### src/rtl/fifo_read_port.sv
// Read-domain controller for a dual-clock FIFO with a first-word-fall-through output.
// Optional: define FIFO_RD_LEVEL_EN to add the registered rlevel occupancy output.
module fifo_read_port #(
    parameter int DATASIZE = 8,
    parameter int ADDRSIZE = 4
) (
    input  logic                rclk,
    input  logic                rrst,
    input  logic [ADDRSIZE:0]   wptr_gray,
    input  logic [DATASIZE-1:0] mem_rdata,
    output logic [ADDRSIZE-1:0] raddr,
    output logic [ADDRSIZE:0]   rptr_gray,
    output logic                rempty,
    output logic [DATASIZE-1:0] rdata,
    output logic                rvalid,
`ifdef FIFO_RD_LEVEL_EN
    output logic [ADDRSIZE:0]   rlevel,
`endif
    input  logic                rready
);

    logic [ADDRSIZE:0] rbin;
    logic [ADDRSIZE:0] rbin_next;
    logic [ADDRSIZE:0] rgray_next;
    logic [ADDRSIZE:0] rq1;
    logic [ADDRSIZE:0] rq2;
    logic              pop;

    // Read the memory whenever a word is available and the output slot is free
    // or being emptied this cycle; this keeps one word per cycle sustained.
    assign pop        = !rempty && (!rvalid || rready);
    assign rbin_next  = rbin + {{ADDRSIZE{1'b0}}, pop};
    assign rgray_next = rbin_next ^ (rbin_next >> 1);
    assign raddr      = rbin[ADDRSIZE-1:0];

    // Two-flop synchronizer for the write pointer; Gray code keeps it single-bit-change.
    always_ff @(posedge rclk) begin
        if (rrst) begin
            rq1 <= '0;
            rq2 <= '0;
        end else begin
            rq1 <= wptr_gray;
            rq2 <= rq1;
        end
    end

    // Read pointer and empty flag; the compare includes the wrap MSB.
    always_ff @(posedge rclk) begin
        if (rrst) begin
            rbin      <= '0;
            rptr_gray <= '0;
            rempty    <= 1'b1;
        end else begin
            rbin      <= rbin_next;
            rptr_gray <= rgray_next;
            rempty    <= (rgray_next == rq2);
        end
    end

    // Output register: load on pop, drop valid when consumed with nothing behind it.
    always_ff @(posedge rclk) begin
        if (rrst) begin
            rdata  <= '0;
            rvalid <= 1'b0;
        end else if (pop) begin
            rdata  <= mem_rdata;
            rvalid <= 1'b1;
        end else if (rready) begin
            rvalid <= 1'b0;
        end
    end

`ifdef FIFO_RD_LEVEL_EN
    function automatic logic [ADDRSIZE:0] gray2bin(input logic [ADDRSIZE:0] g);
        logic [ADDRSIZE:0] b;
        b[ADDRSIZE] = g[ADDRSIZE];
        for (int i = ADDRSIZE - 1; i >= 0; i--) begin
            b[i] = b[i+1] ^ g[i];
        end
        return b;
    endfunction

    // Words still in memory, excluding the output register; lags writes by the sync delay.
    always_ff @(posedge rclk) begin
        if (rrst) begin
            rlevel <= '0;
        end else begin
            rlevel <= gray2bin(rq2) - rbin_next;
        end
    end
`endif

endmodule

### config.mk
export PLATFORM = asap7
export DESIGN_NAME = fifo_read_port
export DESIGN_NICKNAME = d
export VERILOG_FILES = /design/src/rtl/fifo_read_port.sv
export SDC_FILE = /design/constraint.sdc
export NUM_CORES = 1
export LEC_CHECK = 0
export BUFFER_PORTS_ARGS = -buffer_cell BUFx2_ASAP7_75t_R
export CAP_MARGIN = 20
export CORE_MARGIN = 1.5
export CORE_UTILIZATION = 50
export CORNER = TC
export DETAILED_ROUTE_END_ITERATION = 12
export PLACE_DENSITY = 0.76
export SLEW_MARGIN = 20
export SYNTH_ARGS = -nofsm -noshare
export SYNTH_HDL_FRONTEND = slang
export SYNTH_SLANG_ARGS = --single-unit
### constraint.sdc
# times in ps, capacitances in fF
create_clock -name rclk -period 450 [get_ports rclk]
set_input_delay 67.5 -clock rclk [delete_from_list [all_inputs] [get_ports rclk]]
set_output_delay 67.5 -clock rclk [all_outputs]
set_load 2 [all_outputs]
==> Word level (Yosys, flattened, before mapping) <==
Index checks and enable logic that the tools add are counted.
{ "word_totals": {"output_inout_bits": 19, "elab_cells": 17, "regBits": 30} }
{ "op_classes": {"add_sub_neg": 1, "n_bitwise": 1, "n_reduce_logical": 5, "muxes": 2, "n_eq_ne": 1} }
{ "ops": {"columns": ["operator", "count"], "rows": [
  ["$add A5 B1 Y5", 1],
  ["$eq A5 B5 Y1", 1],
  ["$xor A5 B4 Y5", 1],
  ["$logic_not A1 Y1", 2],
  ["$mux W1", 2],
  ["$reduce_bool A2 Y1", 1],
  ["$logic_and A1 B1 Y1", 1],
  ["$logic_or A1 B1 Y1", 1]
]} }

==> Depth between registers and ports, before layout <==
Gate-level depths: netlist of the first run.
{ "depth": {"word_depth": 6, "mapped_depth": 6, "ltp_nobuf": 5} }

==> Worst setup path after synthesis of the first run <==
No wires, ideal clock.
{ "synth_path": {"kind": "reg2reg", "from": "reg rbin[0]", "to": "reg rempty", "t_arrival_ps": 208.9, "required_time_ps": 429.8, "slack_ps": 221.0, "stages_incl_launch_ff": 6, "setup_ps": 20.2, "path_buffers": 0, "synth_period_minus_slack_ps": 229.0, "path_cell_list": "DFFHQNx1 OR3x1 OAI21x1 AO21x1 AND4x1 AO31x2"} }
{ "synth_via": {"elab_chain_cells": 3} }
{ "synth_lines": {"columns": ["item", "line", "text"], "rows": [
  ["start, declared", "22", "logic [ADDRSIZE:0] rbin;"],
  ["start signal, assigned", "54", "rbin <= rbin_next;"],
  ["$add A5 B1 Y5", "32", "assign rbin_next = rbin + {{ADDRSIZE{1'b0}}, pop};"],
  ["$xor A5 B4 Y5", "33", "assign rgray_next = rbin_next ^ (rbin_next >> 1);"],
  ["$eq A5 B5 Y1", "56", "rempty <= (rgray_next == rq2);"],
  ["end signal, assigned", "56", null],
  ["end, declared", "13", "output logic rempty,"]
]} }
No other way between the ends.
A chain may end at the register's enable or synchronous reset.

==> Worst setup path after layout of the first run <==
{ "layout_path": {"from": "reg rvalid", "to": "reg rempty"} }
{ "layout_via": {"elab_chain_cells": 6} }
{ "layout_lines": {"columns": ["item", "line", "text"], "rows": [
  ["start, declared", "15", "output logic rvalid,"],
  ["start signal, assigned", "64", "rvalid <= 1'b0;"],
  ["start signal, assigned", "67", "rvalid <= 1'b1;"],
  ["start signal, assigned", "69", "rvalid <= 1'b0;"],
  ["$logic_not A1 Y1", "31", "assign pop = !rempty && (!rvalid || rready);"],
  ["$logic_or A1 B1 Y1", "31", null],
  ["$logic_and A1 B1 Y1", "31", null],
  ["$add A5 B1 Y5", "32", null],
  ["$xor A5 B4 Y5", "33", null],
  ["$eq A5 B5 Y1", "56", null]
]} }
No other way between the ends.

==> results.cfg, run 1 <==
[yosys]
yosysWarnings = 1
synth_seq_cells = 29
ys.flop_type = DFFHQNx1
yosysSeqAreaShare_pct = 46.89
synth-async-reset-ratio_pct = 0
synth_cell_type_count = 24
syn-instance-count = 128
syn_area_per_cell_sq_um = 0.1409
netlist_area_sq_um = 18.04
synth_nets = 144

[sta]
hold_violations = 0
finalSetupViolations = 0
finalWorstSetupSlack_ps = 182.8
setup_tns_ps = 0
finalCritPeriodShare_pct = 59.38
relSlewSlack_pct = 62.24
skew_ps = 3.597
tightest_slew_ps = 120.8
slew_viol_final = 0
max_freq_mhz = 3742
whs_ps = 33.19
rsz0062_at_grt = false
finalCriticalPeriod_ps = 267.2

[clocking]
postCtsSetupRepairBufs = 0
cts_max_path_buffers = 2
cts_buffers = 5
cts_tree = built
cts-hold-fix-buffers = 0
clk_latency_ps = 49
cts_root_buffer = BUFx2
cts_resized = 0
htree_levels = 2
cts.sinks = 29
clk_pin_slew_worst_paths_ps = 27

[final_layout]
fin_nets = 179
fin_cells = 206
drive_gt1_share_pct = 55.49
antennaDiodeCount = 0
syn2layout_area_growth_pct = 21.51
ff_latch_area_sq_um = 8.456
fill_cells = 180
multi_input_area_sq_um = 8.165
post-route-util_pct = 65.06
stdcell_area_sq_um = 21.91

[drt]
wl_per_cell_um = 1.413
totalWireLength_um = 291
drtIter0Drc = 18
viasPerCell = 5.442
drtAntennaViolNets = 0
route.detailed.drc = 0
first_pass_iters = 2
m2_length_um = 106
route.m3.wl_um = 126
vias = 1121
wl_m4_um = 33

[global_routing]
first_global_vias = 1098
grt_overflow_total = 0
track_usage_pct = 4.894
grt_pass1_wl_um = 493
grt_max_degree = 22

[die]
die_h_um = 9.005
io-pin-count = 35
dieArea_sq_um = 81.09
dieWidth_um = 9.005
rows = 21
core_area_sq_um = 33.68
start_util_pct = 53.55

[power]
power_uw = 208.9
worst_ir_drop_vdd_mv = 2.569
power_leakage_nw = 19.48
p_per_area_nw_per_um2 = 9531

[placement]
hpwl_um = 228.9
dp_slack_ps = 162.3
dp_cells = 198
place_area_sq_um = 21.29
io_buffers = 34
gp_congestion = 0.4816

[setup_path]
path_class = register to register
r2r_slack_ps = 183
worst-path-max-fanout = 15
cp-end-kind = register
critPathLaunchType = register
cp.required_ps = 490
critPathArrivalTime_ps = 308

[hold_path]
min_path_type = input pin to register

[flow_run]
max-cap-violations = 0

[status]
outcome = complete, no violations
==> cell usage after synthesis, types with 2 or more instances <==
library cell | instances | share of area [%]
NAND2x1 | 3 | 1.5
OAI21x1 | 2 | 1.3
AO31x2 | 2 | 2.6
OR4x1 | 2 | 1.1
AOI211x1 | 2 | 1.9
BUFx2 | 5 | 2.0
AND4x1 | 2 | 1.1
XNOR2x2 | 9 | 8.0
OA211x2 | 9 | 5.8
AO21x1 | 2 | 0.97
INVx1 | 18 | 4.4
OR2x2 | 8 | 3.9
OR3x1 | 2 | 0.97
OA21x2 | 3 | 1.7
INVx2 | 3 | 0.97
NOR2x1 | 8 | 3.9
AND2x2 | 13 | 6.3
DFFHQNx1 | 29 | 47
==> per-layer routing <==
metal	global-route usage (%)	vias up	share of wire (%)
M1	-	472	-
M2	9.430	562	36
M3	8.763	58	43
M4	3.464	27	11
M5	2.736	2	7.9
M6	0	0	0
M7	0	-	0
==> kinds of logic after synthesis <==
family	Yosys count	share of synthesized area, %
AND/OR/NAND/NOR	41	20.70
XOR/XNOR	10	8.973
buffers and inverters	27	7.842
flip-flops	29	46.89
AO/OA/AOI/OAI	21	15.60
==> power breakdown <==
group          switching (mW)  internal, mW
logic                  0.0298        0.0348
registers             0.00743        0.0929
clock network          0.0255        0.0183
==> final timing paths <==
kind | to | start | cells after the start
hold / removal | rq1[2] | wptr_gray[2] | 2
setup / recovery | rempty | rvalid | 5
hold reg to reg | rq2[0] | rq1[0] | 1
setup reg to reg | rempty | rvalid | 5
==> state kept, by name, indices dropped and copies added (netlist names) <==
register / count
rdata: 8
rptr_gray: 5
rq1: 5
rq2: 5
rbin: 4
rempty: 1
rvalid: 1
==> placed cells by master (no fill, tap or decap), types with 8 or more instances in the layout <==
master	instances
DFFHQNx1	29
NOR2x1	8
XNOR2x2	9
INVx1	18
BUFx2	40
OA211x2	9
AND2x2	13
OR2x2	8
==> final cells by class <==
cell class	instances	share of cell area, %
Sequential cell	29	38.59
Clock buffer	7	2.528
Multi-Input combinational cell	72	37.26
Tap cell	42	5.589
Clock inverter	1	0.3327
Timing Repair Buffer	34	11.31
Inverter	21	4.391
==> critical path: stages, from the launching register on <==
cell	delay [ps]
DFFHQNx1	69
OAI21x1	62
AND2x2	38
XNOR2x2	38
XNOR2x2	30
AO31x2	20
No activity file was read; power rests on OpenSTA's default activity.
==> run 2: changes to the inputs <==
ABC_AREA = 1   (was default)
CORE_UTILIZATION = 48   (was 50)
clock period = 245 ps   (was 450 ps; I/O delays follow)
==> results.cfg, run 2 <==
[hold_path]
hold_depth = 2
min_path_type = input pin to register
min_from = wptr_gray[0]
min_to = rq1[0]

[final_layout]
fill_cells = 197
largest_reg_flops = 8
final_common_cell = BUFx2
drive_gt1_share_pct = 46.43
syn2layout_area_growth_pct = 29.60
antennaDiodeCount = 0
final_cell_mix = BUFx2, DFFHQNx1, INVx1, OA21x2
fin_nets = 211
regMostFlops = rdata

[sta]
finalCritPeriodShare_pct = 98.21
finalWorstSetupSlack_ps = 4.381
finalSetupViolations = 0
hold_violations = 0
finalCriticalPeriod_ps = 240.6
relSlewSlack_pct = 76.82
skew_ps = 4.030
max_freq_mhz = 4156
whs_ps = 3.709
slew_viol_final = 0
rsz0062_at_grt = true
tightest_slew_ps = 74.18

[clocking]
clk_pin_slew_worst_paths_ps = 28
cts_max_path_buffers = 2
clk_latency_ps = 49
cts.sinks = 29
cts_tree = built
htree_levels = 2
cts_buffers = 5
postCtsSetupRepairBufs = 0
cts_root_buffer = BUFx2

[global_routing]
grt_pass1_wl_um = 567
grt_max_degree = 14
grt_overflow_total = 0
first_global_vias = 1323
track_usage_pct = 5.095

[setup_path]
rr_startpoint = rvalid
rr_worst_depth = 10
cp-end-kind = register
cp.required_ps = 282
critPathLaunchType = register
regToRegEndpoint = rempty
r2r_slack_ps = 4
critPathArrivalTime_ps = 278
worst-path-max-fanout = 4
crit_start = rvalid
path_class = register to register

[placement]
dp_slack_ps = 2.172
io_buffers = 34
gp_congestion = 0.5342
hpwl_um = 272.6

[die]
die_h_um = 9.269
core_area_sq_um = 36.89
dieArea_sq_um = 85.91
io-pin-count = 35
dieWidth_um = 9.269
rows = 22
start_util_pct = 51.15

[yosys]
synth_nets = 160
yosysWarnings = 1
synth_seq_cells = 29
synth-async-reset-ratio_pct = 0
ys.flop_type = DFFHQNx1
netlist_area_sq_um = 18.87
synth_fa_ha_area_share_pct = 0
synth_area_leaders = DFFHQNx1, OA21x2, INVx1
yosysSeqAreaShare_pct = 44.82
syn-instance-count = 144
synth_top_cell_area_share_pct = 44.82
yosysMostFrequentCell = DFFHQNx1
synth_area_leader_cell = DFFHQNx1
synth_xor_area_share_pct = 2.705
synth_comb_area_leader = compound AO/OA/AOI/OAI gates
syn_area_per_cell_sq_um = 0.1310
synth_simple_gate_area_share_pct = 21.10
synth-compound-area-share_pct = 22.02
synthTopCellsByCount = DFFHQNx1, INVx1, OA21x2
synth_cell_type_count = 20

[drt]
wl_per_cell_um = 1.371
drtAntennaViolNets = 0
route.detailed.drc = 0
viasPerCell = 5.383
vias = 1292
totalWireLength_um = 329
first_pass_iters = 2
drtIter0Drc = 6

[power]
power_uw = 346.4
worst_ir_drop_vdd_mv = 4.414
p_per_area_nw_per_um2 = 14170
power_leakage_nw = 21.72

[status]
outcome = complete, no violations

[flow_run]
max-cap-violations = 0
run 2: changes by cell type after synthesis, sizes merged, moves of 4 or more:
| cell | delta |
|---|---|
| NOR2 | +4 |
| NAND2 | +6 |
| OR2 | -7 |
| AND3 | +4 |
| XNOR2 | -10 |
| OA211 | -9 |
| INV | +7 |
| OAI21 | +8 |
| OA21 | +14 |
| AOI21 | +7 |
| AND2 | -4 |
run 2: kinds of logic after synthesis:
group / count (synthesis)
AOI/OAI and AO/OA: 37
xor gates and xnor gates: 3
buffers and inverters: 35
DFF: 29
and+or+nand+nor: 40
run 2: per-layer routing:
metal,routed length [um],track usage (%),vias to the layer above,share of wire (%)
M6,0,0,0,0
M5,15,2.187,0,4.6
M1,-,-,541,-
M7,0,0,-,0
M2,119,9.049,682,36
M3,164,10.62,50,50
M4,29,3.049,19,8.8
run 2: critical path: stages, from the launching register on:
cell,delay [ps]
DFFHQNx1,60
OAI21x1,34
BUFx3,34
NAND2x2,11
NOR2x1,12
OAI21x1,12
NAND2x1,17
NAND3x1,12
NOR2x1,13
NAND2x1,11
OAI21x1,12
run 2: final cells by class:
cell class | instances | area [sq um] | share of cell area, %
Inverter | 28 | 1.239 | 5.069
Multi-Input combinational cell | 80 | 8.704 | 35.60
Clock buffer | 8 | 0.8019 | 3.280
Sequential cell | 29 | 8.456 | 34.59
Tap cell | 44 | 1.283 | 5.247
Timing Repair Buffer | 51 | 3.966 | 16.22
run 2: metrics by stage:
step | area, sq um | utilization (%) | std cells | TNS, ps
CTS | 24.04 | 65.18 | 236 | 0
finish | 24.45 | 66.28 | 240 | 0
global route | 24.45 | 66.28 | 240 | -6.786
floorplan | 18.87 | - | 144 | -12.97
detailed placement | 23.24 | 63.00 | 228 | 0
global placement | 23.24 | 63.00 | 228 | 0
run 2: timing repair:
action                     CTS  global route
hold endpoints to repair     0             4
hold buffers                 0             4
gates resized for setup      0             3
setup endpoints to repair    0             1
run 2: how the worst max path moves through the flow:
stage                     depth (start not counted)     end
final                                            10  rempty
after global routing                              9  rempty
after CTS                                        10  rempty
after detailed placement                         10  rempty
after global placement                            7  rempty
after floorplan                                   7  rempty
run 2: power by group:
| part | switching, mW | internal [mW] | leakage (nW) |
|---|---|---|---|
| Clock | 0.0474 | 0.0525 | 0.921 |
| Sequential | 0.00690 | 0.155 | 6.52 |
| Combinational | 0.0429 | 0.0414 | 14.3 |
